===== src/rtl/jump_table_pkg.sv =====
// Shared types and default sizing for the jump target table and the fetch unit.
package jump_table_pkg;

  localparam int DEFAULT_DEPTH = 64;
  localparam int DEFAULT_TW    = 6;

  typedef enum logic [1:0] {
    IDLE  = 2'd0,
    LOAD  = 2'd1,
    CLEAR = 2'd2
  } state_t;

endpackage


===== src/rtl/jump_table_ptr.sv =====
// Wrapping entry-index counter shared by the load burst and the clear sweep.
// Wraps from DEPTH-1 to 0 by explicit compare, so DEPTH need not be a power of two.
module jump_table_ptr #(
  parameter int DEPTH = 64,
  parameter int AW    = $clog2(DEPTH)
) (
  input  logic          clk,
  input  logic          reset,
  input  logic          load,
  input  logic [AW-1:0] load_val,
  input  logic          inc,
  output logic [AW-1:0] ptr,
  output logic          at_last
);

  localparam logic [AW-1:0] LAST = AW'(DEPTH - 1);

  assign at_last = (ptr == LAST);

  always_ff @(posedge clk or posedge reset) begin
    if (reset) begin
      ptr <= '0;
    end else if (load) begin
      ptr <= load_val;
    end else if (inc) begin
      ptr <= at_last ? '0 : ptr + AW'(1);
    end
  end

endmodule


===== src/rtl/jump_target_table.sv =====
// Runtime-loadable branch target table with registered single-cycle lookups.
// Optional same-cycle write-to-lookup forwarding: define JUMP_TABLE_BYPASS_EN.
module jump_target_table
  import jump_table_pkg::*;
#(
  parameter int DEPTH = DEFAULT_DEPTH,
  parameter int TW    = DEFAULT_TW,
  parameter int AW    = $clog2(DEPTH)
) (
  input  logic          clk,
  input  logic          reset,
  input  logic          lk_req,
  input  logic [AW-1:0] lk_addr,
  output logic          lk_vld,
  output logic [TW-1:0] lk_target,
  output logic          lk_hit,
  input  logic          ld_start,
  input  logic [AW-1:0] ld_base,
  input  logic [AW:0]   ld_count,
  input  logic          ld_valid,
  input  logic [TW-1:0] ld_data,
  output logic          ld_ready,
  input  logic          clr_start,
  output logic          busy,
  output logic          done
);

  state_t        state, state_next;
  logic [AW-1:0] ptr;
  logic          at_last;
  logic          ptr_load;
  logic [AW-1:0] ptr_load_val;
  logic          ptr_inc;
  logic          done_next;
  logic [AW:0]   remaining;
  logic          beat;

  logic [TW-1:0] entries [DEPTH];
  logic [DEPTH-1:0] valid;

  logic          in_range;
  logic          rd_hit;
  logic [TW-1:0] rd_target;

  assign ld_ready = (state == LOAD);
  assign busy     = (state != IDLE);
  assign beat     = ld_ready && ld_valid;

  jump_table_ptr #(
    .DEPTH (DEPTH),
    .AW    (AW)
  ) u_ptr (
    .clk      (clk),
    .reset    (reset),
    .load     (ptr_load),
    .load_val (ptr_load_val),
    .inc      (ptr_inc),
    .ptr      (ptr),
    .at_last  (at_last)
  );

  always_ff @(posedge clk or posedge reset) begin
    if (reset) begin
      state <= IDLE;
      done  <= 1'b0;
    end else begin
      state <= state_next;
      done  <= done_next;
    end
  end

  // A clear request outranks a simultaneous load request, which is dropped.
  always_comb begin
    state_next   = state;
    ptr_load     = 1'b0;
    ptr_load_val = ld_base;
    ptr_inc      = 1'b0;
    done_next    = 1'b0;
    case (state)
      IDLE: begin
        if (clr_start) begin
          state_next   = CLEAR;
          ptr_load     = 1'b1;
          ptr_load_val = '0;
        end else if (ld_start) begin
          if (ld_count == '0) begin
            done_next = 1'b1;
          end else begin
            state_next = LOAD;
            ptr_load   = 1'b1;
          end
        end
      end
      LOAD: begin
        if (ld_valid) begin
          ptr_inc = 1'b1;
          if (remaining == (AW+1)'(1)) begin
            state_next = IDLE;
            done_next  = 1'b1;
          end
        end
      end
      CLEAR: begin
        ptr_inc = 1'b1;
        if (at_last) begin
          state_next = IDLE;
          done_next  = 1'b1;
        end
      end
      default: state_next = IDLE;
    endcase
  end

  always_ff @(posedge clk or posedge reset) begin
    if (reset) begin
      remaining <= '0;
    end else if (state == IDLE && ld_start && !clr_start) begin
      remaining <= ld_count;
    end else if (beat) begin
      remaining <= remaining - (AW+1)'(1);
    end
  end

  always_ff @(posedge clk or posedge reset) begin
    if (reset) begin
      for (int i = 0; i < DEPTH; i++) begin
        entries[i] <= '0;
      end
      valid <= '0;
    end else if (beat) begin
      entries[ptr] <= ld_data;
      valid[ptr]   <= 1'b1;
    end else if (state == CLEAR) begin
      entries[ptr] <= '0;
      valid[ptr]   <= 1'b0;
    end
  end

  // Out-of-range indices (non-power-of-two DEPTH) and sweeps in progress read as misses.
  always_comb begin
    in_range  = ({1'b0, lk_addr} < (AW+1)'(DEPTH));
    rd_hit    = 1'b0;
    rd_target = '0;
    if (in_range && state != CLEAR && valid[lk_addr]) begin
      rd_hit    = 1'b1;
      rd_target = entries[lk_addr];
    end
`ifdef JUMP_TABLE_BYPASS_EN
    if (beat && ptr == lk_addr) begin
      rd_hit    = 1'b1;
      rd_target = ld_data;
    end
`endif
  end

  always_ff @(posedge clk or posedge reset) begin
    if (reset) begin
      lk_vld    <= 1'b0;
      lk_hit    <= 1'b0;
      lk_target <= '0;
    end else begin
      lk_vld    <= lk_req;
      lk_hit    <= lk_req && rd_hit;
      lk_target <= lk_req ? rd_target : '0;
    end
  end

endmodule


===== config.mk =====
export PLATFORM = asap7
export DESIGN_NAME = jump_target_table
export DESIGN_NICKNAME = d
export VERILOG_FILES = /design/src/rtl/jump_table_pkg.sv /design/src/rtl/jump_table_ptr.sv /design/src/rtl/jump_target_table.sv
export SDC_FILE = /design/constraint.sdc
export NUM_CORES = 1
export LEC_CHECK = 0
export BUFFER_PORTS_ARGS = -buffer_cell BUFx4_ASAP7_75t_R
export CORE_MARGIN = 0.75
export CORE_UTILIZATION = 50
export CORNER = BC
export CTS_BUF_LIST = BUFx8_ASAP7_75t_R
export DETAILED_ROUTE_END_ITERATION = 6
export PLACE_DENSITY = 0.68
export SLEW_MARGIN = 25
export SYNTH_ARGS = -nofsm -noshare
export SYNTH_HDL_FRONTEND = slang
export SYNTH_SLANG_ARGS = --single-unit

===== constraint.sdc =====
# times in ps, capacitances in fF
create_clock -name clk -period 1230 [get_ports clk]
set_clock_uncertainty 5 [all_clocks]
set_input_delay 184.5 -clock clk [delete_from_list [all_inputs] [get_ports clk]]
set_output_delay 184.5 -clock clk [all_outputs]
set_load 0.5 [all_outputs]

==> impl_metrics.json, run 1 <==
{
  "cts_buffer_depth": 3,
  "netlist_area_um2": 353.3,
  "path_max_fanout": 73,
  "synth_flop_cell": "DFFASRHQNx1",
  "r2r_end": "entries[63]",
  "yosysTopAreaCell": "DFFASRHQNx1",
  "worstPathCellList": "BUFx8, BUFx6f, BUFx16f, BUFx3, OA211x2, OA33x2, AND4x1, OR4x1, OA21x2",
  "crit_slowest_cell": "BUFx3",
  "power.total_uw": 1267,
  "ys_seq_area_frac": 0.5064,
  "final_hold_viol_count": 0,
  "cap_violations": 0,
  "whs_path_depth": 2,
  "die_w_um": 28.08,
  "drv_slew": 0,
  "required_ps": 1286,
  "tns_ps": 0,
  "ir_worst_vdd_mv": 1.326,
  "timing.final.crit_share": 0.4287,
  "clock_sinks": 472,
  "post_drt_wl_per_cell_um": 2.876,
  "timing.slew.headroom": 0.2951,
  "antenna_cells": 0,
  "min_period_ps": 527.3,
  "drtIter0Drc": 929,
  "ios": 42,
  "via_per_inst": 8.585,
  "grt_max_degree": 137,
  "finalSetupViolCount": 0,
  "synth_seq_cells": 472,
  "outcome": "finished clean",
  "async_flop_share": 1.000,
  "hold_class": "reg2reg",
  "hp-start": "entries[347]",
  "startpoint_type": "input port",
  "fill_cells": 3580,
  "ys_warn_count": 1,
  "worstMarginPinSlew_ps": 225.6,
  "place_congestion": 0.5702,
  "cts_setup_buffers": 0,
  "cp.arrival_ps": 583,
  "cts_resized": 0,
  "portBuffers": 41,
  "r2r_slack_ps": 911,
  "grt_usage": 0.1310,
  "clock_latency_ps": 69,
  "synthDistinctLibCells": 38,
  "grt_pass1_wl_mm": 13.12,
  "ctsHoldBuffers": 0,
  "ant_nets": 0,
  "place_area_um2": 369.5,
  "fp.dieH_um": 28.08,
  "critPathKind": "in2reg",
  "start_util": 0.5026,
  "wirelength_mm": 8.845,
  "worstSetupEndpointType": "register",
  "core_area_um2": 703.0,
  "synth_cells": 2437,
  "layout-drive-gt1-share": 0.1555,
  "fin_nets": 2822,
  "reg2reg_depth": 5,
  "synth.avg_cell_area_um2": 0.1450,
  "critPathMaxStageDelay_ps": 70,
  "clk_pin_slew_ps": 12,
  "drcViolationCount": 0,
  "crit-reg2reg-launch": "u_ptr.ptr[4]",
  "synth_top_area_frac": 0.5064,
  "fin_area_um2": 383.4,
  "cts_buffers": 52,
  "power.leakage_uw": 0.1704,
  "max_freq_mhz": 1896,
  "synthTopCellsByArea": "DFFASRHQNx1 51%, AO32x1 11%, NAND2x1 7.1%",
  "overflow": 0,
  "post-dp-hpwl_mm": 5.326,
  "cts_tree": "built",
  "root_buffer": "BUFx8",
  "min_to": "entries[347]",
  "rows": 98,
  "die-area_um2": 788.6,
  "cts_htree_levels": 2,
  "vias": 26398,
  "drtPass1Iterations": 5,
  "grt_pass1_vias": 22473,
  "hold_ws_ps": 41.38,
  "syn_to_final_growth_pct": 8.505,
  "rsz0062_at_grt": "false",
  "cellPowerDensity_nw_per_um2": 3306
}
## cell usage in the layout, fill, tap and decap left out, types with 5 or more instances in the layout
master	instances
AND2x2	11
AND3x1	35
AND4x1	13
AO21x1	57
AO222x2	5
AO22x1	99
AO32x1	347
AOI21x1	5
AOI22x1	6
BUFx3	14
BUFx4	40
BUFx6f	6
BUFx8	68
DFFASRHQNx1	472
INVx1	501
INVx3	5
NAND2x1	287
NAND2x2	16
NOR2x1	34
NOR3x1	5
OA211x2	206
OA21x2	9
OA33x2	36
OR2x2	9
OR3x1	44
OR4x1	5
TIEHIx1	472
## Yosys cell counts, types with 11 or more instances
cell type	n
AO21x1	57
AND3x1	37
OA33x2	36
AO22x1	99
AND2x2	11
NAND2x2	16
BUFx2	204
OR3x1	44
OA211x2	206
AO32x1	347
BUFx3	21
AND4x1	13
DFFASRHQNx1	472
NOR2x1	34
INVx1	481
NAND2x1	287
## worst max-delay path: cells and delay by family
family,cells,cell delay [ps]
simple gates,2,41
compound gates,3,88
buf+inv,4,167
## kinds of logic after synthesis
family	after synthesis	synth area share
AO/OA/AOI/OAI	778	0.2606
AND/OR/NAND/NOR	466	0.1208
XOR/XNOR	1	0.0004539
other	1	0.0001238
buffers and inverters	719	0.1115
flip-flops	472	0.5064
## how the worst max path moves through the flow
stage	start	to	depth (start not counted)
final	lk_addr[0]	lk_target[4]	9
after global routing	lk_addr[0]	lk_target[4]	9
after CTS	lk_addr[0]	lk_target[4]	9
after detailed placement	lk_addr[0]	lk_target[4]	9
after global placement	lk_addr[0]	lk_target[4]	9
after floorplan	reset	done	1
## per-layer routing
metal  share of wire  GRT usage  wire [um]  up-vias
M1                 -          -          -     8901
M2              0.33     0.3285       2949    14804
M3              0.49     0.2626       4347     2540
M4              0.16    0.03529       1393      151
M5             0.017    0.01843        154        2
M6                 0          0          0        0
M7                 0          0          0        -
## sequential cells by signal, summed over array words and instances (netlist names)
signal / flops
done: 1
remaining: 7
lk_target: 6
valid: 64
lk_vld: 1
lk_hit: 1
u_ptr.ptr: 6
entries: 384
state: 2
## final cells by class
cell class | count | area [um2] | area share
Sequential cell | 472 | 178.9 | 0.4667
Timing Repair Buffer | 65 | 7.523 | 0.01962
Clock inverter | 25 | 1.196 | 0.003119
Multi-Input combinational cell | 1245 | 135.0 | 0.3521
Tie cell | 472 | 20.65 | 0.05385
Inverter | 483 | 21.20 | 0.05530
Clock buffer | 67 | 11.72 | 0.03058
Tap cell | 246 | 7.173 | 0.01871
## per-stage QoR
stage / setup WS (ps) / cells / utilization
2_1_floorplan: 132.6 / 2908 / -
6_report: 702.7 / 3075 / 0.5453
3_5_place_dp: 664.9 / 2980 / 0.5256
4_1_cts: 731.6 / 3072 / 0.5439
3_3_place_gp: 664.8 / 2978 / 0.5250
5_1_grt: 716.4 / 3075 / 0.5453
## power breakdown
group          total, uW  switching, uW  internal (uW)
logic                344            221            123
clock network        454            205            249
registers            469           42.5            427
total               1270            468            800
(Power assumes the default switching activity.)
==> run 2, diff against run 1 <==
PLACE_DENSITY = 0.71   (was 0.68)
clock period = 445 ps   (was 1230 ps; I/O delays follow)
==> impl_metrics.json, run 2 (synthesized netlist as in run 1, its figures left out) <==
{
  "antenna_cells": 0,
  "root_buffer": "BUFx8",
  "power.leakage_uw": 0.1705,
  "syn_to_final_growth_pct": 8.646,
  "dr_wl_m4_mm": 1.385,
  "min_period_ps": 310.1,
  "m2Wirelength_mm": 2.813,
  "drcViolationCount": 0,
  "drtIter0Drc": 1231,
  "cap_violations": 0,
  "p_int_uw": 2167,
  "startpoint_type": "register",
  "top_register": "entries",
  "ios": 42,
  "max_freq_mhz": 3225,
  "critPathKind": "reg2reg",
  "pwr-share-clk": 0.350,
  "power.switching_uw": 1304,
  "post_drt_wl_per_cell_um": 2.796,
  "cp.arrival_ps": 357,
  "fp.dieH_um": 28.08,
  "overflow": 0,
  "critPathMaxStageDelay_ps": 84,
  "fin_nets": 2839,
  "ir_worst_vdd_mv": 3.659,
  "required_ps": 492,
  "p_seq_frac": 0.375,
  "crit_slowest_cell": "AND3x1",
  "path_max_fanout": 34,
  "rsz0062_at_grt": "false",
  "timing.final.crit_share": 0.6968,
  "finalSetupViolCount": 0,
  "grt_pass1_wl_mm": 13.00,
  "core_area_um2": 703.0,
  "outcome": "finished clean",
  "place_congestion": 0.6123,
  "die_w_um": 28.08,
  "largest_reg_flops": 384,
  "hold_class": "in2reg",
  "final_hold_viol_count": 0,
  "drv_slew": 0,
  "fill_cells": 3464,
  "grt_usage": 0.1288,
  "cp_num_buf_inv": 1,
  "portBuffers": 41,
  "timing.slew.headroom": 0.3554,
  "layout_commonest_cell": "INVx1",
  "final_cell_mix": "509 x INVx1, 472 x DFFASRHQNx1, 472 x TIEHIx1",
  "vias": 26286,
  "worstSetupEndpointType": "register",
  "ant_nets": 0,
  "wirelength_mm": 8.652,
  "worstPathCellList": "INVx1, AND3x1, NAND2x1, AO32x1",
  "layout-drive-gt1-share": 0.1577,
  "cts_tree": "built",
  "p_sw_frac": 0.3757,
  "r2r_slack_ps": 135,
  "reg_top3": "entries: 384 flops, valid: 64 flops, remaining: 7 flops",
  "grt_pass1_vias": 22707,
  "clk_pin_slew_ps": 11,
  "postLayoutCoreUtil": 0.5460,
  "drtPass1Iterations": 6,
  "cts_buffer_depth": 3,
  "clock_sinks": 472,
  "rows": 98,
  "post-dp-hpwl_mm": 5.443,
  "cts_buffers": 54,
  "cts_htree_levels": 2,
  "via_per_inst": 8.496,
  "grt_max_degree": 90,
  "tns_ps": 0,
  "comb_power_share": 0.275,
  "cellPowerDensity_nw_per_um2": 9044,
  "worstMarginPinSlew_ps": 206.3,
  "die-area_um2": 788.6,
  "start_util": 0.5026,
  "path_delay_family": "simple AND/OR/NAND/NOR gates",
  "clock_latency_ps": 70,
  "dr_wl_m3_mm": 4.305
}
-- run 2: routing by layer --
metal / GRT usage / up-vias / share of wire
M1: - / 8937 / -
M2: 0.3161 / 14768 / 0.33
M3: 0.2640 / 2435 / 0.50
M4: 0.03491 / 144 / 0.16
M5: 0.01702 / 2 / 0.017
M6: 0 / 0 / 0
M7: 0 / - / 0
-- run 2: worst paths after layout --
check,end,from,cells after the start
max reg2reg,entries[213],u_ptr.ptr[4],4
min,lk_vld,lk_req,2
min reg2reg,entries[347],entries[347],2
min in group asynchronous,entries[304],reset,2
max in group asynchronous,entries[57],reset,3
max,entries[213],u_ptr.ptr[4],4
-- run 2: worst reg2reg max path, delay by kind of cell, from the launching register on --
family                 cells  stage delay, ps
DFF                        1              67
AOI/OAI and AO/OA          1              32
buffers and inverters      1              29
and+or+nand+nor            2             160
-- run 2: cell type report --
type                       count  area [um2]  area share
clock buffer                  62       10.85     0.02826
timing repair buffer          80       8.354     0.02176
clock inverter                34       1.648    0.004292
sequential                   472       178.9      0.4661
multi-input combinational   1245       134.9      0.3515
tap                          246       7.173     0.01869
inverter                     483       21.32     0.05553
tie                          472       20.65     0.05379
-- run 2: power by group through the flow --
stage                     clock [uW]  sequential, uW  combinational (uW)
final                           1220            1300                 954
after global routing            1270            1310                 991
after CTS                       1220            1300                 939
after detailed placement           0            1320                 937
after global placement             0            1320                 924
after floorplan                    0            1280                 881
-- run 2: repair_timing --
| item | CTS | global route |
|---|---|---|
| setup buffers | 0 | 0 |
| setup endpoints to repair | 0 | 0 |
| hold buffers | 1 | 0 |
| gates resized for setup | 0 | 0 |
| endpoints found under the hold margin | 1 | 0 |
-- run 2: stage by stage --
step	hold slack, ps	area (um2)	worst slack [ps]	std cells	power (uW)
floorplan	39.79	373.9	75.80	2908	2161
global placement	40.80	371.3	108.5	2997	2244
detailed placement	40.99	371.3	106.5	2997	2259
CTS	6.654	383.8	147.7	3094	3457
global route	5.742	383.8	128.6	3094	3569
finish	9.593	383.8	134.9	3094	3472
